This design was run with a modified .lib file in place of the original IHP SG13G2 PDK's. Gate delays, capacitances and power were changed (see the excerpt below), so these are not the results of the original IHP SG13G2. The PDK's .lef, .gds and wire RC files are unchanged.

### src/rtl/lsu_pkg.sv
// Shared types and helpers for the load/store unit.
package lsu_pkg;

  typedef enum logic [1:0] {
    IDLE   = 2'd0,
    ACCESS = 2'd1,
    MERGE  = 2'd2,
    RESP   = 2'd3
  } lsu_state_e;

  localparam logic SIZE_WORD = 1'b0;
  localparam logic SIZE_BYTE = 1'b1;

  // Number of byte-lane select bits in a byte address for a given data width.
  function automatic int unsigned lane_bits(int unsigned width);
    return $clog2(width / 8);
  endfunction

endpackage

### src/rtl/lsu_byte_lane.sv
// Byte-lane helper: merges a byte into a word and extracts/extends one lane.
// Only built when LSU_BYTE_EN is defined.
`ifdef LSU_BYTE_EN
module lsu_byte_lane
  import lsu_pkg::*;
#(
  parameter int unsigned WIDTH = 16
) (
  input  logic [WIDTH-1:0]              word,
  input  logic [lane_bits(WIDTH)-1:0]   lane,
  input  logic [7:0]                    lane_byte,
  input  logic                          is_signed,
  output logic [WIDTH-1:0]              merged,
  output logic [WIDTH-1:0]              extended
);

  localparam int unsigned LANE_BITS = lane_bits(WIDTH);

  logic [7:0] picked;

  // Replace the selected lane and pick the same lane out for extension.
  always_comb begin
    merged = word;
    picked = 8'h00;
    for (int i = 0; i < int'(WIDTH / 8); i++) begin
      if (lane == i[LANE_BITS-1:0]) begin
        merged[i*8 +: 8] = lane_byte;
        picked           = word[i*8 +: 8];
      end
    end
    extended = {{(WIDTH - 8){is_signed & picked[7]}}, picked};
  end

endmodule
`endif

### src/rtl/load_store_unit.sv
// Load/store unit in front of a word-wide data memory.
// Define LSU_BYTE_EN to build byte loads/stores (read-modify-write merge).
module load_store_unit
  import lsu_pkg::*;
#(
  parameter int unsigned WIDTH = 16
) (
  input  logic             clk,
  input  logic             reset,
  input  logic             req_valid,
  output logic             req_ready,
  input  logic             req_we,
  input  logic             req_size,
  input  logic             req_signed,
  input  logic [WIDTH-1:0] req_addr,
  input  logic [WIDTH-1:0] req_wdata,
  output logic             resp_valid,
  input  logic             resp_ready,
  output logic [WIDTH-1:0] resp_data,
  output logic             resp_err,
  output logic             mem_write_en,
  output logic [WIDTH-1:0] mem_addr,
  output logic [WIDTH-1:0] mem_write_data,
  input  logic [WIDTH-1:0] mem_read_data
);

  localparam int unsigned LANE_BITS = lane_bits(WIDTH);

  lsu_state_e       state_q, state_d;
  logic             we_q;
  logic [WIDTH-1:0] wdata_q;
  logic [WIDTH-1:0] data_q;
  logic             err_q;
  logic [WIDTH-1:0] mem_addr_q;
  logic             req_is_word;
  logic             misaligned;
  logic             byte_op_q;
  logic [WIDTH-1:0] load_value;

`ifdef LSU_BYTE_EN
  logic                 size_q;
  logic                 signed_q;
  logic [LANE_BITS-1:0] lane_q;
  logic [WIDTH-1:0]     lane_word;
  logic [WIDTH-1:0]     lane_merged;
  logic [WIDTH-1:0]     lane_extended;

  assign req_is_word = (req_size == SIZE_WORD);
  assign byte_op_q   = (size_q == SIZE_BYTE);
  // Extract from the live read in ACCESS; merge into the captured word in MERGE.
  assign lane_word   = (state_q == MERGE) ? data_q : mem_read_data;
  assign load_value  = byte_op_q ? lane_extended : mem_read_data;

  lsu_byte_lane #(
    .WIDTH (WIDTH)
  ) u_byte_lane (
    .word      (lane_word),
    .lane      (lane_q),
    .lane_byte (wdata_q[7:0]),
    .is_signed (signed_q),
    .merged    (lane_merged),
    .extended  (lane_extended)
  );
`else
  logic unused_cfg;

  assign unused_cfg  = ^{req_size, req_signed};
  assign req_is_word = 1'b1;
  assign byte_op_q   = 1'b0;
  assign load_value  = mem_read_data;
`endif

  assign misaligned = req_is_word && (req_addr[LANE_BITS-1:0] != '0);

  // State register; reset aborts any access in flight.
  always_ff @(posedge clk or posedge reset) begin
    if (reset) state_q <= IDLE;
    else       state_q <= state_d;
  end

  // Next-state logic.
  always_comb begin
    state_d = state_q;
    case (state_q)
      IDLE:    if (req_valid) state_d = misaligned ? RESP : ACCESS;
`ifdef LSU_BYTE_EN
      ACCESS:  state_d = (we_q && byte_op_q) ? MERGE : RESP;
      MERGE:   state_d = RESP;
`else
      ACCESS:  state_d = RESP;
`endif
      RESP:    if (resp_ready) state_d = IDLE;
      default: state_d = IDLE;
    endcase
  end

  // Handshake and memory strobes decoded from the current state.
  always_comb begin
    req_ready      = (state_q == IDLE);
    resp_valid     = (state_q == RESP);
    mem_write_en   = 1'b0;
    mem_write_data = '0;
    case (state_q)
      ACCESS: begin
        if (we_q && !byte_op_q) begin
          mem_write_en   = 1'b1;
          mem_write_data = wdata_q;
        end
      end
`ifdef LSU_BYTE_EN
      MERGE: begin
        mem_write_en   = 1'b1;
        mem_write_data = lane_merged;
      end
`endif
      default: ;
    endcase
  end

  // Request latch, load capture and error flag.
  always_ff @(posedge clk or posedge reset) begin
    if (reset) begin
      we_q       <= 1'b0;
      wdata_q    <= '0;
      data_q     <= '0;
      err_q      <= 1'b0;
      mem_addr_q <= '0;
`ifdef LSU_BYTE_EN
      size_q     <= SIZE_WORD;
      signed_q   <= 1'b0;
      lane_q     <= '0;
`endif
    end else begin
      case (state_q)
        IDLE: begin
          if (req_valid) begin
            we_q    <= req_we;
            wdata_q <= req_wdata;
            data_q  <= '0;
            err_q   <= misaligned;
            // A misaligned request never touches memory, so mem_addr keeps its old value.
            if (!misaligned) mem_addr_q <= {{LANE_BITS{1'b0}}, req_addr[WIDTH-1:LANE_BITS]};
`ifdef LSU_BYTE_EN
            size_q   <= req_size;
            signed_q <= req_signed;
            lane_q   <= req_addr[LANE_BITS-1:0];
`endif
          end
        end
        ACCESS: begin
          if (!we_q)          data_q <= load_value;
          else if (byte_op_q) data_q <= mem_read_data;
        end
        MERGE:   data_q <= '0;
        RESP:    if (resp_ready) err_q <= 1'b0;
        default: ;
      endcase
    end
  end

  assign resp_data = data_q;
  assign resp_err  = err_q;
  assign mem_addr  = mem_addr_q;

endmodule

### config.mk
export PLATFORM = ihp-sg13g2
export DESIGN_NAME = load_store_unit
export DESIGN_NICKNAME = d
export VERILOG_FILES = /design/src/rtl/lsu_pkg.sv /design/src/rtl/lsu_byte_lane.sv /design/src/rtl/load_store_unit.sv
export SDC_FILE = /design/constraint.sdc
export NUM_CORES = 1
export LEC_CHECK = 0
export BUFFER_PORTS_ARGS = -buffer_cell sg13g2_buf_4
export CELL_PAD_IN_SITES_DETAIL_PLACEMENT = 0
export CELL_PAD_IN_SITES_GLOBAL_PLACEMENT = 1
export CORE_UTILIZATION = 41
export DETAILED_ROUTE_END_ITERATION = 10
export LIB_FILES = /design/modified/sg13g2_stdcell_typ_1p20V_25C.lib
export PLACE_DENSITY_LB_ADDON = 0.1
export SYNTH_ARGS = -nofsm -noshare
export SYNTH_HDL_FRONTEND = slang
export SYNTH_HIERARCHICAL = 1
export SYNTH_SLANG_ARGS = --single-unit
### constraint.sdc
create_clock -name clk -period 4.3 [get_ports clk]
set_clock_uncertainty 0.2 [all_clocks]
set_input_delay 0.43 -clock clk [delete_from_list [all_inputs] [get_ports clk]]
set_output_delay 0.43 -clock clk [all_outputs]
set_load 0.01 [all_outputs]
### ihp-sg13g2_excerpts/config.mk
# Excerpt of ihp-sg13g2/config.mk
# A value set with ?= is a default, which the design's own settings replace.
export DONT_USE_CELLS += \
sg13g2_lgcp_1 \
sg13g2_sighold \
sg13g2_slgcp_1 \
sg13g2_dfrbp_2
export IO_PLACER_V ?= Metal2
export IO_PLACER_H ?= Metal3
export MIN_ROUTING_LAYER    ?= Metal2
export MAX_ROUTING_LAYER    ?= Metal5
### ihp-sg13g2_excerpts/tech.lef
# Excerpt of ihp-sg13g2/lef/sg13g2_tech.lef
LAYER Metal1
  TYPE ROUTING ;
  DIRECTION HORIZONTAL ;
  PITCH 0.42 ;
  WIDTH 0.16 ;
END Metal1
LAYER Metal2
  TYPE ROUTING ;
  DIRECTION VERTICAL ;
  PITCH 0.48 ;
  WIDTH 0.20 ;
END Metal2
LAYER Metal3
  TYPE ROUTING ;
  DIRECTION HORIZONTAL ;
  PITCH 0.42 ;
  WIDTH 0.20 ;
END Metal3
LAYER Metal4
  TYPE ROUTING ;
  DIRECTION VERTICAL ;
  PITCH 0.48 ;
  WIDTH 0.20 ;
END Metal4
LAYER Metal5
  TYPE ROUTING ;
  DIRECTION HORIZONTAL ;
  PITCH 0.42 ;
  WIDTH 0.20 ;
END Metal5
# Excerpt of ihp-sg13g2/lef/sg13g2_stdcell.lef
SITE CoreSite
  CLASS CORE ;
  SIZE 0.48 BY 3.78 ;
END CoreSite
### ihp-sg13g2_excerpts/setRC.tcl
# Excerpt of ihp-sg13g2/setRC.tcl
# kohm/um and pF/um, for estimates until the routed wires are extracted.
set_layer_rc -layer Metal2 -resistance 2.53519E-03 -capacitance 1.69121E-04
set_layer_rc -layer Metal3 -resistance 1.54329E-03 -capacitance 1.82832E-04
set_layer_rc -layer Metal4 -resistance 6.31424E-04 -capacitance 1.66454E-04
set_layer_rc -layer Metal5 -resistance 6.84051E-04 -capacitance 8.57431E-05
set_wire_rc -signal -resistance 2.07259E-03 -capacitance 1.73072E-04
set_wire_rc -clock -resistance 2.48603E-03 -capacitance 1.44812E-04
### ihp-sg13g2_excerpts/modified/cells.lib
/* Modified .lib (not the original IHP SG13G2 values) */
/* An excerpt, not the whole library; the values are the modified ones that the flow read. It holds,
   for a selection of cell families, the type with the most total area after synthesis (run 1). It
   also covers part of the worst setup path after synthesis (run 1). Some of that path's arcs have
   their delay table, with only the index points near the path's slews and loads. The other tables
   are samples, cut to their first index points. Other cells, attributes and tables are omitted. */
/* /design/modified/sg13g2_stdcell_typ_1p20V_25C.lib (modified) */
library (sg13g2_stdcell_typ_1p20V_25C) {
  delay_model : table_lookup;
  capacitive_load_unit (1,pf);
  leakage_power_unit : "1pW";
  time_unit : "1ns";
  voltage_unit : "1V";
  nom_voltage : 1.2;
  power_lut_template (POWER_7x7ds1) {
    variable_1 : input_transition_time;
    variable_2 : total_output_net_capacitance;
  }
  lu_table_template (TIMING_DELAY_7x7ds1) {
    variable_1 : input_net_transition;
    variable_2 : total_output_net_capacitance;
  }
  power_lut_template (passive_POWER_7x1ds1) {
    variable_1 : input_transition_time;
  }
  cell (sg13g2_a22oi_1) {
    area : 10.8486;
    cell_leakage_power : 98.5941;
    pin (Y) {
      direction : "output";
      function : "!((A1*A2)+(B1*B2))";
      max_capacitance : 0.3;
      timing () {
        related_pin : "A1";
        timing_sense : negative_unate;
        timing_type : combinational;
        cell_rise (TIMING_DELAY_7x7ds1) {
          index_1 ("0.0186, 0.0966, 0.174");
          index_2 ("0.001, 0.0234");
          values ( \
            "0.0497493, 0.170706", \
            "0.0754658, 0.201348", \
            "0.0907585, 0.226853" \
          );
        }
      }
    }
    pin (A1) {
      direction : "input";
      capacitance : 0.00276221;
    }
    pin (A2) {
      direction : "input";
      capacitance : 0.00275516;
    }
    pin (B1) {
      direction : "input";
      capacitance : 0.0027037;
    }
    pin (B2) {
      direction : "input";
      capacitance : 0.0026837;
    }
  }
  cell (sg13g2_and2_1) {
    area : 9.072;
    cell_leakage_power : 88.0704;
    pin (X) {
      direction : "output";
      function : "(A*B)";
      max_capacitance : 0.3;
      timing () {
        related_pin : "B";
        timing_sense : positive_unate;
        timing_type : combinational;
        cell_rise (TIMING_DELAY_7x7ds1) {
          index_1 ("0.0186, 0.0966, 0.174");
          index_2 ("0.001, 0.0234");
          values ( \
            "0.0850373, 0.167648", \
            "0.122138, 0.205697", \
            "0.147432, 0.232428" \
          );
        }
      }
    }
    pin (A) {
      direction : "input";
      capacitance : 0.00195777;
    }
    pin (B) {
      direction : "input";
      capacitance : 0.00195281;
    }
  }
  cell (sg13g2_buf_2) {
    area : 9.072;
    pin (X) {
      direction : "output";
      function : "A";
      max_capacitance : 0.6;
      timing () {
        related_pin : "A";
        timing_sense : positive_unate;
        timing_type : combinational;
        cell_rise (TIMING_DELAY_7x7ds1) {
          index_1 ("0.0186, 0.0966, 0.174");
          index_2 ("0.001, 0.0468");
          values ( \
            "0.0706461, 0.159015", \
            "0.117821, 0.207551", \
            "0.148344, 0.239941" \
          );
        }
      }
    }
    pin (A) {
      direction : "input";
      capacitance : 0.0021216;
    }
  }
  cell (sg13g2_buf_8) {
    area : 23.5872;
    cell_leakage_power : 796.593;
    pin (X) {
      direction : "output";
      function : "A";
      max_capacitance : 2.4;
      timing () {
        related_pin : "A";
        timing_sense : positive_unate;
        timing_type : combinational;
        cell_rise (TIMING_DELAY_7x7ds1) {
          index_1 ("0.0186, 0.0966");
          index_2 ("0.001, 0.1872, 0.312");
          values ( \
            "0.0703967, 0.162176, 0.217448", \
            "0.118035, 0.211296, 0.26638" \
          );
        }
      }
    }
    pin (A) {
      direction : "input";
      capacitance : 0.00693828;
    }
  }
  cell (sg13g2_dfrbpq_1) {
    area : 48.9888;
    cell_leakage_power : 357.361;
    pin (Q) {
      direction : "output";
      function : "IQ";
      max_capacitance : 0.3;
      timing () {
        related_pin : "CLK";
        timing_sense : non_unate;
        timing_type : rising_edge;
        cell_rise (TIMING_DELAY_7x7ds1) {
          index_1 ("0.0186, 0.0966");
          index_2 ("0.001, 0.0234");
          values ( \
            "0.167254, 0.237065", \
            "0.207455, 0.277881" \
          );
        }
      }
    }
    pin (CLK) {
      direction : "input";
      capacitance : 0.00213265;
      internal_power () {
        rise_power (passive_POWER_7x1ds1) {
          index_1 ("0.0186, 0.0966");
          values ( \
            "0.0079537, 0.00767556" \
          );
        }
      }
    }
    pin (D) {
      direction : "input";
      capacitance : 0.00109311;
    }
    pin (RESET_B) {
      direction : "input";
      capacitance : 0.00391673;
    }
    ff (IQ,IQN) {
      clear : "RESET_B'";
      clocked_on : "CLK";
      next_state : "D";
    }
  }
  cell (sg13g2_inv_1) {
    area : 5.4432;
    cell_leakage_power : 57.9629;
    pin (Y) {
      direction : "output";
      function : "!(A)";
      max_capacitance : 0.3;
      timing () {
        related_pin : "A";
        timing_sense : negative_unate;
        timing_type : combinational;
        cell_rise (TIMING_DELAY_7x7ds1) {
          index_1 ("0.0186, 0.0966");
          index_2 ("0.001, 0.0234, 0.039");
          values ( \
            "0.0271454, 0.112064, 0.169141", \
            "0.0525801, 0.16814, 0.227491" \
          );
        }
      }
    }
    pin (A) {
      direction : "input";
      capacitance : 0.00232263;
    }
  }
  cell (sg13g2_mux2_1) {
    area : 18.144;
    cell_leakage_power : 290.68;
    pin (X) {
      direction : "output";
      function : "(!S*A0)+(S*A1)";
      max_capacitance : 0.3;
      timing () {
        related_pin : "A0";
        timing_sense : positive_unate;
        timing_type : combinational;
        cell_rise (TIMING_DELAY_7x7ds1) {
          index_1 ("0.0186, 0.0966");
          index_2 ("0.001, 0.0234");
          values ( \
            "0.0987584, 0.187037", \
            "0.143152, 0.231846" \
          );
        }
      }
      internal_power () {
        related_pin : "S";
        rise_power (POWER_7x7ds1) {
          index_1 ("0.0186, 0.0966, 0.174");
          index_2 ("0.001, 0.0234");
          values ( \
            "0.00825986, 0.00860621", \
            "0.00817674, 0.00850552", \
            "0.00814835, 0.0084127" \
          );
        }
      }
    }
    pin (A0) {
      direction : "input";
      capacitance : 0.00272494;
    }
    pin (A1) {
      direction : "input";
      capacitance : 0.00282692;
    }
    pin (S) {
      direction : "input";
      capacitance : 0.0049493;
    }
  }
  cell (sg13g2_nand2_1) {
    area : 7.2576;
    cell_leakage_power : 70.6837;
    pin (Y) {
      direction : "output";
      function : "!(A*B)";
      max_capacitance : 0.3;
      timing () {
        related_pin : "A";
        timing_sense : negative_unate;
        timing_type : combinational;
        cell_rise (TIMING_DELAY_7x7ds1) {
          index_1 ("0.0186, 0.0966");
          index_2 ("0.001, 0.0234");
          values ( \
            "0.0313508, 0.119867", \
            "0.0603137, 0.178728" \
          );
        }
      }
    }
    pin (A) {
      direction : "input";
      capacitance : 0.00225103;
    }
    pin (B) {
      direction : "input";
      capacitance : 0.00232293;
    }
  }
  cell (sg13g2_nor2b_1) {
    area : 9.072;
    cell_leakage_power : 79.4574;
    pin (Y) {
      direction : "output";
      function : "!(A+!B_N)";
      max_capacitance : 0.3;
      internal_power () {
        related_pin : "B_N";
        rise_power (POWER_7x7ds1) {
          index_1 ("0.0186, 0.0966");
          index_2 ("0.001, 0.0234");
          values ( \
            "0.00432218, 0.00448787", \
            "0.00422349, 0.00443557" \
          );
        }
      }
    }
    pin (A) {
      direction : "input";
      capacitance : 0.00301118;
    }
    pin (B_N) {
      direction : "input";
      capacitance : 0.00233391;
    }
  }
  cell (sg13g2_nor2b_2) {
    area : 12.7008;
    pin (Y) {
      direction : "output";
      function : "!(A+!B_N)";
      max_capacitance : 0.6;
      timing () {
        related_pin : "B_N";
        timing_sense : positive_unate;
        timing_type : combinational;
        cell_rise (TIMING_DELAY_7x7ds1) {
          index_1 ("0.0186, 0.0966, 0.174");
          index_2 ("0.001, 0.0468");
          values ( \
            "0.0958399, 0.261058", \
            "0.142232, 0.307595", \
            "0.173033, 0.339363" \
          );
        }
      }
    }
    pin (A) {
      direction : "input";
      capacitance : 0.0058418;
    }
    pin (B_N) {
      direction : "input";
      capacitance : 0.00276088;
    }
  }
  cell (sg13g2_o21ai_1) {
    area : 9.072;
    cell_leakage_power : 146.902;
    pin (Y) {
      direction : "output";
      function : "!((A1+A2)*B1)";
      max_capacitance : 0.3;
      timing () {
        related_pin : "A1";
        timing_sense : negative_unate;
        timing_type : combinational;
        cell_rise (TIMING_DELAY_7x7ds1) {
          index_1 ("0.0186, 0.0966, 0.174");
          index_2 ("0.001, 0.0234, 0.039");
          values ( \
            "0.0561469, 0.187847, 0.278027", \
            "0.0800926, 0.215067, 0.305484", \
            "0.0956626, 0.238363, 0.329111" \
          );
        }
      }
    }
    pin (A1) {
      direction : "input";
      capacitance : 0.0023938;
    }
    pin (A2) {
      direction : "input";
      capacitance : 0.00237183;
    }
    pin (B1) {
      direction : "input";
      capacitance : 0.00227884;
    }
  }
  cell (sg13g2_tielo) {
    area : 7.2576;
    cell_leakage_power : 50.3278;
    pin (L_LO) {
      direction : "output";
      function : "0";
    }
  }
}
# results with the modified .lib
## Use of the excerpt's cells after synthesis (run 1)

Instances and area:

| cell type | count | total area (um^2) |
|---|---|---|
| dfrbpq_1 | 51 | 2498.4 |
| mux2_1 | 32 | 580.6 |
| nor2b_1 | 34 | 308.4 |
| a22oi_1 | 16 | 173.6 |
| and2_1 | 18 | 163.3 |
| o21ai_1 | 17 | 154.2 |
| inv_1 | 17 | 92.5 |
| buf_8 | 3 | 70.8 |
| buf_2 | 3 | 27.2 |
| nand2_1 | 3 | 21.8 |
| nor2b_2 | 1 | 12.7 |
| tielo | 1 | 7.3 |
| types not in the excerpt (8) | 18 | 168.7 |
| total | 214 | 4279.6 |

## Cell delays on the worst setup path before layout (run 1)

OpenSTA, ideal clock, no wires.

| start of the path | value |
|---|---|
| path kind | reg2out |
| clock arrival at the launching flip-flop | 0.0000 ns |

Arc by arc:

| cell type | arc | edges | input transition (ns) | fanout | load capacitance (pF) | cell delay (ns) | output arrival (ns) |
|---|---|---|---|---|---|---|---|
| dfrbpq_1 | CLK -> Q | rise -> rise | 0.0000 | 1 | 0.0070 | 0.1765 | 0.1765 |
| buf_8 | A -> X | rise -> rise | 0.0432 | 8 | 0.0239 | 0.0968 | 0.2733 |
| nor2b_2 | B_N -> Y | rise -> rise | 0.0334 | 8 | 0.0203 | 0.1743 | 0.4476 |
| and2_1 | B -> X | rise -> rise | 0.1265 | 1 | 0.0022 | 0.1363 | 0.5838 |
| buf_2 | A -> X | rise -> rise | 0.0337 | 8 | 0.0161 | 0.1090 | 0.6928 |
| buf_2 | A -> X | rise -> rise | 0.0565 | 10 | 0.0280 | 0.1459 | 0.8388 |
| and2_1 | B -> X | rise -> rise | 0.0860 | 1 | 0.0100 | 0.1506 | 0.9894 |

| at the end point | value |
|---|---|
| data arrival time | 0.9894 ns |
| data required time | 3.6700 ns |
| slack | 2.6806 ns |

# results with the modified .lib
==> results of run 1 <==
layer usage:
| layer | global-route usage | up-vias |
|---|---|---|
| Metal2 | 0.164 | 791 |
| Metal1 | - | 995 |
| Metal4 | 0 | 0 |
| Metal3 | 0.109 | 4 |
| Metal5 | 0 | - |
layout by cell type (no fill, tap or decap), types with 2 or more instances in the layout:
cell,n
a21oi_1,2
o21ai_1,17
a22oi_1,16
nand2_1,3
nor2b_1,34
inv_1,22
buf_4,112
buf_1,23
and2_1,18
mux2_1,32
dfrbpq_1,51
nor2_1,2
cell type report:
type,instances,share of cell area
Sequential cell,51,0.422
Timing Repair Buffer,126,0.281
Multi-Input combinational cell,129,0.253
Clock buffer,9,0.0221
Inverter,17,0.0156
Clock inverter,5,0.00460
Tie cell,1,0.00123
cell families after synthesis:
| group | after synthesis | synth area share |
|---|---|---|
| compound gates | 37 | 0.0872 |
| buf+inv | 33 | 0.0649 |
| flops | 51 | 0.584 |
| mux | 32 | 0.136 |
| other cells | 1 | 0.00170 |
| simple gates | 60 | 0.127 |
registers in the layout, indices dropped and copies added, names as in the netlist:
signal	flops
state_q	2
wdata_q	16
resp_err	1
we_q	1
resp_data	16
mem_addr	15
power groups by stage:
stage / Combinational, mW / Sequential [mW] / Clock [mW]
after floorplan: 0.275 / 0.741 / 0
after global placement: 0.500 / 0.741 / 0
after detailed placement: 0.505 / 0.744 / 0
after CTS: 0.506 / 0.738 / 0.146
after global routing: 0.553 / 0.756 / 0.162
final: 0.496 / 0.736 / 0.140
worst reg2reg max path, stage by stage, from the launching register on:
cell,delay [ns]
dfrbpq_1,0.28
nor2_2,0.26
nand2_1,0.33
buf_1,0.27
buf_1,0.28
mux2_1,0.23
synthesized netlist by cell type (all sizes together):
cell and number:
nor2b 35, o21ai 17, nand2 4, inv 17
mux2 32, a22oi 16, tielo 1, buf 16
a21o 1, a21oi 2, and2 18, dfrbpq 51
a221oi 1, nor2 3
final timing paths:
check	slack, ns	cells past startpoint	end	from
max	2.12	6	mem_write_data[14]	state_q[1]
min	0.11	2	state_q[1]	resp_ready
max reg2reg	2.32	5	wdata_q[5]	state_q[0]
min reg2reg	0.13	2	resp_data[2]	resp_data[2]
max in group asynchronous	2.72	5	resp_data[5]	reset
min in group asynchronous	0.31	2	wdata_q[9]	reset
per-stage QoR:
step	hold WS (ns)	total power, mW	cells	util	worst slack, ns
2_1_floorplan	0.123	1.02	214	-	2.52
3_3_place_gp	0.109	1.24	324	0.576	2.33
3_5_place_dp	0.116	1.25	324	0.576	2.31
4_1_cts	0.0953	1.39	338	0.591	2.12
5_1_grt	0.0755	1.47	338	0.591	1.93
6_report	0.107	1.37	338	0.591	2.12
==> summary.md, run 1 <==
| Metric | Value |
|---|---|
| Slowest CP cell | and2_1 |
| Period utilisation layout | 0.507 |
| DR vias | between 1500 and 2000 |
| Fill count | between 500 and 600 |
| Avg WL per Cell | 26.4 um |
| MaxCap Viol Count | 0 |
| Area contributors post-synth | dfrbpq_1 58%, mux2_1 14%, nor2b_1 7.2%, a22oi_1 4.1%, and2_1 3.8% |
| Grt total ovfl | 0 |
| Global Route Usage Sum | 0.0664 |
| CTS tree | built |
| Post-cts sizing count | 0 |
| DPL Wire Length | approximately 7200 um |
| DRT antenna net count | 0 |
| Post-synthesis average cell area | 20.0 um2 |
| Cell Pwr Density | between 200 and 250 nW/um2 |
| Share of layout cells above drive strength 1 | 0.340 |
| H-Tree Depth | 3 |
| Max stage delay on crit path | ~0.24 ns |
| Tapcells | 0 |
| CP max FO | 8 |
| Max-fanout violation count | 0 |
| Metal4 WL | about 10 um |
| Combinational share of power | 0.361 |
| Starting Density | 0.428 |
| Die X | ~140 um |
| Core box area | 10000 um2 |
| Site Rows | 26 |
| Final nets | just under 400 |
| Die area | approximately 19000 um2 |
| Buffer depth of the longest clock path | 2 |
| Pre-antenna DRT Iters | 4 |
| Pleak | about 270 nW |
| Endpoints failing hold | 0 |
| Yosys top cell area share | 0.584 |
| Number of diodes | 0 |
| Max Slew Vio Count | 0 |
| Switch share | 0.283 |
| Hold buffer count at CTS | 0 |
| DRT iter0 DRCs | 80 |
| IO Count | roughly 110 |
| Outcome | finished, final reports clean |
| Data arrival time of the critical path | approximately 1.6 ns |
| Metal3 WL post-DR | ~4300 um |
| Crit Path Class | flip-flop to output pin |
| YS warnings | 3 |
| Register share of total power | 0.537 |
| Netlist cell types | 20 |
| Die Y | 137 um |
| Hold Crit Class | input pin to flip-flop |
| Cell Chain, Critical Path | buf_1, nor2b_2, and2_1, buf_1, and2_1, buf_4 |
| Setup_tns | 0 ns |
| First-pass GRT wire length | 13900 um |
| Register area share after synthesis | 0.584 |
| Dpl cell area | between 5000 and 6000 um2 |
| Largest net degree at the start of global routing | 9 |
| CTS buffer count | 9 |
| DRC | 0 |
| Synthesis-to-layout area growth | 38.2% |
| Worst slew margin | 0.889 |
| Port Buf Inserts | ~100 |
| Final setup fails | 0 |
| Highest metal used | Metal4 |
| Final instance area | about 6000 um2 |
| RSZ-0062 raised after global routing | no |
| CTS root buf | buf_4 |
| #FFs+latches synth | 51 |
| Worst-margin pin slew | ~0.28 ns |
| Crit path time final | approximately 2.2 ns |
| CP top delay family | simple AND/OR/NAND/NOR gates |
| Post-synth top area cell | dfrbpq_1 |
| Worst path required time | 3.67 ns |
| Total wire length | 8930 um |
| FF+latch area | 2500 um2 |
| Initial antenna violation count | 0 |
| Final Wtd Congestion | between 0.5 and 0.6 |
| Vias in the first global route | between 2000 and 2500 |
| Metal2 WL | 4650 um |
| Critical path buffers and inverters | 3 |
| Int Pwr | 0.983 mW |
| Clk pwr share | 0.102 |
| Max VDD drop | slightly below 2 mV |
| Post-CTS Setup Bufs | 0 |
| Fmax | ~460 MHz |
| Post-Syn Nets | approximately 270 |
| CTS clock-pin slew for the worst setup and hold paths | approximately 0.060 ns |
| Multi-input gate area | 1500 um2 |
| Worst skew pair latency | ~0.28 ns |
| Psw | just under 0.4 mW |
| CP Launch Type | flip-flop |
| Mapped Cells | 214 |
| Synth Cell Area | ~4300 um2 |
| Sinks on Clock Net | 51 |
| Crit. End Element | output pin |
| Vias per cell | 5.30 |
No activity file was read; power rests on OpenSTA's default activity.
==> inputs of run 2 (changes only) <==
--- a/config.mk
+++ b/config.mk
@@ -8,7 +8,7 @@
 export BUFFER_PORTS_ARGS = -buffer_cell sg13g2_buf_4
 export CELL_PAD_IN_SITES_DETAIL_PLACEMENT = 0
 export CELL_PAD_IN_SITES_GLOBAL_PLACEMENT = 1
-export CORE_UTILIZATION = 41
+export CORE_UTILIZATION = 35
 export DETAILED_ROUTE_END_ITERATION = 10
 export LIB_FILES = /design/modified/sg13g2_stdcell_typ_1p20V_25C.lib
 export PLACE_DENSITY_LB_ADDON = 0.1
==> constraint.sdc (replaced) <==
create_clock -name clk -period 2 [get_ports clk]
set_clock_uncertainty 0.2 [all_clocks]
set_input_delay 0.2 -clock clk [delete_from_list [all_inputs] [get_ports clk]]
set_output_delay 0.2 -clock clk [all_outputs]
set_load 0.01 [all_outputs]
# results with the modified .lib
==> run 2 against run 1 <==
Effect of this change: die area up 13%; hold slack worse by 0.087 ns; sequential share of layout area down 5.5 points; global-route usage down 0.15 points; first-iteration DRC count down 11%; setup slack worse by 1.9 ns; largest cell class is now non-clock buffers; combinational power up 130%; non-clock buffer count up 58; via count up 12%; clock-buffer cell count unchanged; register-to-register slack worse by 2.1 ns; critical endpoint is now mem_write_data[2].
==> summary.md, run 2 (same netlist as run 1, synthesis figures left out) <==
| Metric | Value |
|---|---|
| Outcome | finished, final reports clean (unchanged) |
| CP max FO | 8 (unchanged) |
| CTS tree | built (unchanged) |
| Flop-to-flop setup slack | 0.27 ns (was 2.32 ns) |
| Buffer depth of the longest clock path | 2 (unchanged) |
| Crit. End Element | output pin (unchanged) |
| H-Tree Depth | 3 (unchanged) |
| Worst skew pair latency | 0.28 ns (about the same) |
| DRC | 0 (unchanged) |
| Metal4 WL | 49 um (was 10 um) |
| MaxCap Viol Count | 0 (unchanged) |
| Routing usage on Metal2 | 0.162 (was 0.164) |
| Tapcells | 0 (unchanged) |
| Hold Crit Class | input pin to flip-flop (unchanged) |
| Max VDD drop | 5.57 mV (was 1.97 mV) |
| Global Route Usage Sum | 0.0649 (was 0.0664) |
| Pleak | 333 nW (was 269 nW) |
| Die Y | 146 um (was 137 um) |
| Endpoints failing hold | 0 (unchanged) |
| Metal3 WL post-DR | 4750 um (was 4260 um) |
| DRT iter0 DRCs | 71 (was 80) |
| Most common cell after layout, fill and taps aside | buf_4 (unchanged) |
| RSZ-0062 raised after global routing | no (unchanged) |
| Initial antenna violation count | 0 (unchanged) |
| Data arrival time of the critical path | 1.42 ns (was 1.55 ns) |
| Dpl cell area | 5810 um2 (was 5760 um2) |
| Worst Reg-to-Reg Cells | 6 (was 5) |
| Worst slew margin | 0.900 (was 0.889) |
| Site Rows | 28 (was 26) |
| Avg WL per Cell | 25.2 um (was 26.4 um) |
| Most frequent cells in the layout | 112 x buf_4, 51 x dlygate4sd3_1, 51 x dfrbpq_1 (was 112 x buf_4, 51 x dfrbpq_1, 34 x nor2b_1) |
| First-pass GRT wire length | 15500 um (was 13900 um) |
| Hold depth | 4 (was 2) |
| Pre-CTS WS | 0.403 ns (was 2.31 ns) |
| Die X | 146 um (was 137 um) |
| Period utilisation layout | 0.910 |
| Crit Path Class | flip-flop to output pin (unchanged) |
| CTS clock-pin slew for the worst setup and hold paths | 0.06 ns (about the same) |
| CTS buffer count | 9 (unchanged) |
| Vias per cell | 5.08 (was 5.30) |
| Final instance area | 6800 um2 (was 5910 um2) |
| Fmax | 549 MHz |
| Cell Pwr Density | 445 nW/um2 (was 232 nW/um2) |
| Core box area | 11600 um2 (was 10000 um2) |
| Port Buf Inserts | 103 (unchanged) |
| Max Slew Vio Count | 0 (unchanged) |
| Share of layout cells above drive strength 1 | 0.293 (was 0.340) |
| Top Usage Layer GRT | Metal2 (unchanged) |
| Global routing usage on Metal4 | 0 (unchanged) |
| Final nets | 448 (was 390) |
| Final Wtd Congestion | 0.543 (was 0.560) |
| Pre-antenna DRT Iters | 4 (unchanged) |
| CP Launch Type | flip-flop (unchanged) |
| Crit path time final | between 1.5 and 2 ns |
| Vias in the first global route | 2207 (was 2050) |
| DR vias | 2012 (was 1790) |
| Total wire length | 9970 um (was 8930 um) |
| Min setup slack post-route | 0.180 ns (was 2.12 ns) |
| Worst path required time | 1.60 ns (was 3.67 ns) |
| DRT antenna net count | 0 (unchanged) |
| Setup_tns | 0 ns (unchanged) |
| Starting Density | 0.368 (was 0.428) |
| Final setup fails | 0 (unchanged) |
| Grt total ovfl | 0 (unchanged) |
| CTS root buf | buf_4 (unchanged) |
| Worst-margin pin slew | 0.251 ns (was 0.278 ns) |
| Synthesis-to-layout area growth | 58.9% (was 38.2%) |
| Metal3 Use GR | 0.105 (was 0.109) |
| Sinks on Clock Net | 51 (unchanged) |
| Die area | 21200 um2 (was 18800 um2) |
| Metal2 WL | 5170 um (was 4650 um) |
| DPL Wire Length | 7520 um (was 7200 um) |
| IO Count | 107 (unchanged) |
| Number of diodes | 0 (unchanged) |
| Largest net degree at the start of global routing | 9 (unchanged) |
| Max-fanout violation count | 0 (unchanged) |
## run 2: worst max-delay path, stage by stage, from the launching register on
cell	delay (ns)
dfrbpq_1	0.20
nor2b_2	0.22
and2_1	0.25
buf_2	0.20
and2_1	0.14
buf_4	0.12
## run 2: report_power, final
| part | switching [mW] | internal [mW] |
|---|---|---|
| Combinational | 0.525 | 0.624 |
| Sequential | 0.149 | 1.42 |
| Clock | 0.186 | 0.116 |
| Total | 0.860 | 2.17 |
## run 2: final timing paths
check                               endpoint         start
setup / recovery           mem_write_data[2]    state_q[0]
hold / removal                 resp_data[13]     req_valid
setup reg to reg               resp_data[14]    state_q[0]
hold reg to reg                 resp_data[4]  resp_data[4]
max in group asynchronous         state_q[1]         reset
min in group asynchronous         wdata_q[8]         reset
## run 2: layout make-up
class                   instances  area, um2
fillers                       612       4830
repair buffers                184       2550
flip-flops and latches         51       2500
multi-input cells             129       1500
clock buffers                   9        131
inverters                      17       92.5
clock inverters                 5       27.2
tie cells                       1       7.26
## run 2: per-layer routing
| metal | up-vias | part of all wire |
|---|---|---|
| Metal1 | 1109 | - |
| Metal2 | 894 | 0.52 |
| Metal3 | 9 | 0.48 |
| Metal4 | 0 | 0.0049 |
| Metal5 | - | 0 |
## run 2: what timing repair did
| action | CTS | global route |
|---|---|---|
| setup endpoints to repair | 0 | 8 |
| gates resized for setup | 0 | 1 |
| setup buffers | 0 | 0 |
| hold endpoints to repair | 50 | 0 |
| hold buffers | 51 | 0 |
## run 2: per-stage QoR
step / utilization / hold WS, ns / power, mW / cells
3_3_place_gp: 0.499 / 0.110 / 2.69 / 331
5_1_grt: 0.585 / 0.00574 / 3.26 / 396
2_1_floorplan: - / 0.0732 / 2.18 / 214
4_1_cts: 0.584 / 0.00105 / 3.07 / 396
6_report: 0.585 / 0.0201 / 3.03 / 396
3_5_place_dp: 0.499 / 0.114 / 2.70 / 331
==> inputs of run 3 (changes only) <==
--- a/config.mk
+++ b/config.mk
@@ -12,6 +12,7 @@
 export DETAILED_ROUTE_END_ITERATION = 10
 export LIB_FILES = /design/modified/sg13g2_stdcell_typ_1p20V_25C.lib
 export PLACE_DENSITY_LB_ADDON = 0.1
+export SETUP_SLACK_MARGIN = 0.2
 export SYNTH_ARGS = -nofsm -noshare
 export SYNTH_HDL_FRONTEND = slang
 export SYNTH_HIERARCHICAL = 1
# results with the modified .lib
==> run 3 against run 2 <==
Effect of this change: via count up 1.6%; clock-buffer cell count did not move; critical path depth did not move; power is 0.80% higher; global-route usage did not move; cell count is 1.8% higher; sequential share of layout area shrank 0.30 points; cell area up 0.83%; utilization grew 0.48 points; combinational power is essentially flat; maximum frequency rose by 9.0%.
==> summary.md, run 3 (same netlist as run 1, synthesis figures left out) <==
| Metric | Value |
|---|---|
| Metal3 WL post-DR | 4810 um (was 4750 um) |
| Max Slew Vio Count | 0 (unchanged) |
| Starting Density | 0.368 (unchanged) |
| Min setup slack post-route | 0.330 ns (was 0.180 ns) |
| Synthesis-to-layout area growth | 60.2% (was 58.9%) |
| Vias per cell | 5.07 (was 5.08) |
| Hold depth | 4 (unchanged) |
| Die Y | 146 um (unchanged) |
| Most frequent cells in the layout | 112 x buf_4, 51 x dlygate4sd3_1, 51 x dfrbpq_1 (unchanged) |
| Dpl cell area | 5810 um2 (unchanged) |
| MaxCap Viol Count | 0 (unchanged) |
| Worst slew margin | 0.901 (was 0.900) |
| Core box area | 11600 um2 (unchanged) |
| Total wire length | 10000 um (was 9970 um) |
| CTS clock-pin slew for the worst setup and hold paths | 0.06 ns (about the same) |
| Initial antenna violation count | 0 (unchanged) |
| CP Launch Type | flip-flop (unchanged) |
| CP max FO | 8 (unchanged) |
| DRT antenna net count | 0 (unchanged) |
| Crit. End Element | output pin (unchanged) |
| Max VDD drop | 5.57 mV (about the same) |
| Crit Path Class | flip-flop to output pin (unchanged) |
| Share of layout cells above drive strength 1 | 0.295 (was 0.293) |
| Worst-margin pin slew | 0.247 ns (was 0.251 ns) |
| Metal2 WL | 5170 um (about the same) |
| Hold Crit Class | input pin to flip-flop (unchanged) |
| Sinks on Clock Net | 51 (unchanged) |
| Reg-to-Reg End | resp_data[14] (unchanged) |
| Worst path required time | 1.60 ns (about the same) |
| Avg WL per Cell | 24.9 um (was 25.2 um) |
| H-Tree Depth | 3 (unchanged) |
| CTS root buf | buf_4 (unchanged) |
| Pleak | 331 nW (was 333 nW) |
| Cell Pwr Density | 445 nW/um2 (about the same) |
| DPL Wire Length | 7520 um (unchanged) |
| DR vias | 2044 (was 2012) |
| Crit path time final | 1.67 ns (was 1.82 ns) |
| Worst hold start | req_valid (unchanged) |
| Period utilisation layout | 0.835 (was 0.910) |
| Endpoints failing hold | 0 (unchanged) |
| Flop-to-flop setup slack | 0.33 ns (was 0.27 ns) |
| Fmax | 599 MHz (was 549 MHz) |
| Buffer depth of the longest clock path | 2 (unchanged) |
| Hold Path Sink | resp_data[12] (was resp_data[13]) |
| Final nets | 455 (was 448) |
| Max-fanout violation count | 0 (unchanged) |
| Pre-CTS WS | 0.403 ns (unchanged) |
| Setup_tns | 0 ns (unchanged) |
| Pre-antenna DRT Iters | 4 (unchanged) |
| Metal4 WL | 47 um (was 49 um) |
| Largest net degree at the start of global routing | 9 (unchanged) |
| Tapcells | 0 (unchanged) |
| CTS buffer count | 9 (unchanged) |
| Grt total ovfl | 0 (unchanged) |
| Final instance area | 6860 um2 (was 6800 um2) |
| Die area | 21200 um2 (unchanged) |
| DRC | 0 (unchanged) |
| Site Rows | 28 (unchanged) |
| Number of diodes | 0 (unchanged) |
| Die X | 146 um (unchanged) |
| Outcome | finished, final reports clean (unchanged) |
| Final setup fails | 0 (unchanged) |
| Reg-to-Reg Start | state_q[0] (unchanged) |
| Data arrival time of the critical path | 1.27 ns (was 1.42 ns) |
| Worst Reg-to-Reg Cells | 6 (unchanged) |
| CTS tree | built (unchanged) |
| Final Wtd Congestion | 0.543 (unchanged) |
| First-pass GRT wire length | 15500 um (unchanged) |
| Vias in the first global route | 2204 (was 2207) |
| Most common cell after layout, fill and taps aside | buf_4 (unchanged) |
| RSZ-0062 raised after global routing | no (unchanged) |
| DRT iter0 DRCs | 77 (was 71) |
| Global Route Usage Sum | 0.0649 (unchanged) |
| Worst skew pair latency | 0.28 ns (about the same) |
| IO Count | 107 (unchanged) |
| Port Buf Inserts | 103 (unchanged) |
[run 3: changes by cell type in the layout (fill, tap and decap cells not counted)]
cell,delta
buf_1,+5
buf_2,+2
and2_1,-1
and2_2,+1
[run 3: how the worst max path moves through the flow]
stage | from | end | slack, ns
floorplan | reset | mem_addr[0] | 0.45
global placement | state_q[0] | mem_write_data[0] | 0.38
detailed placement | state_q[0] | mem_write_data[0] | 0.40
CTS | state_q[0] | mem_write_data[0] | 0.25
global route | state_q[0] | mem_write_data[8] | 0.21
finish | state_q[0] | mem_write_data[2] | 0.33
[run 3: per-layer routing]
layer	vias to the layer above	GRT usage	share of wire
Metal1	1123	-	-
Metal2	912	0.162	0.52
Metal3	9	0.104	0.48
Metal4	0	0	0.0047
Metal5	-	0	0
[run 3: power by group]
group	internal [mW]	total [mW]	switching [mW]
logic	0.642	1.18	0.533
registers	1.42	1.57	0.149
clock network	0.116	0.301	0.185
[run 3: timing repair]
item,in CTS,in global routing
setup endpoints to repair,12,15
gates resized for setup,2,2
setup buffers,1,6
hold buffers,51,0
endpoints found under the hold margin,50,0
pin swaps,1,0
[run 3: worst max-delay path, stage by stage (launching register included)]
cell and delay, ns:
dfrbpq_1 0.20, nor2b_2 0.19, and2_2 0.18, buf_2 0.15, and2_1 0.14, buf_4 0.12
[run 3: cell type report]
cell class / instances / area (um2)
clock inverter: 5 / 27.2
timing repair buffer: 191 / 2600
sequential: 51 / 2500
multi-input combinational: 129 / 1500
inverter: 17 / 92.5
fill: 609 / 4780
clock buffer: 9 / 131
tie: 1 / 7.26
[run 3: stage by stage]
stage | total power [mW] | hold WS (ns) | util | cells
after detailed placement | 2.70 | 0.114 | 0.499 | 331
after floorplan | 2.18 | 0.0732 | - | 214
after CTS | 3.07 | 0.00105 | 0.585 | 397
final | 3.05 | 0.0183 | 0.589 | 403
after global routing | 3.28 | 0.00413 | 0.589 | 403
after global placement | 2.69 | 0.110 | 0.499 | 331
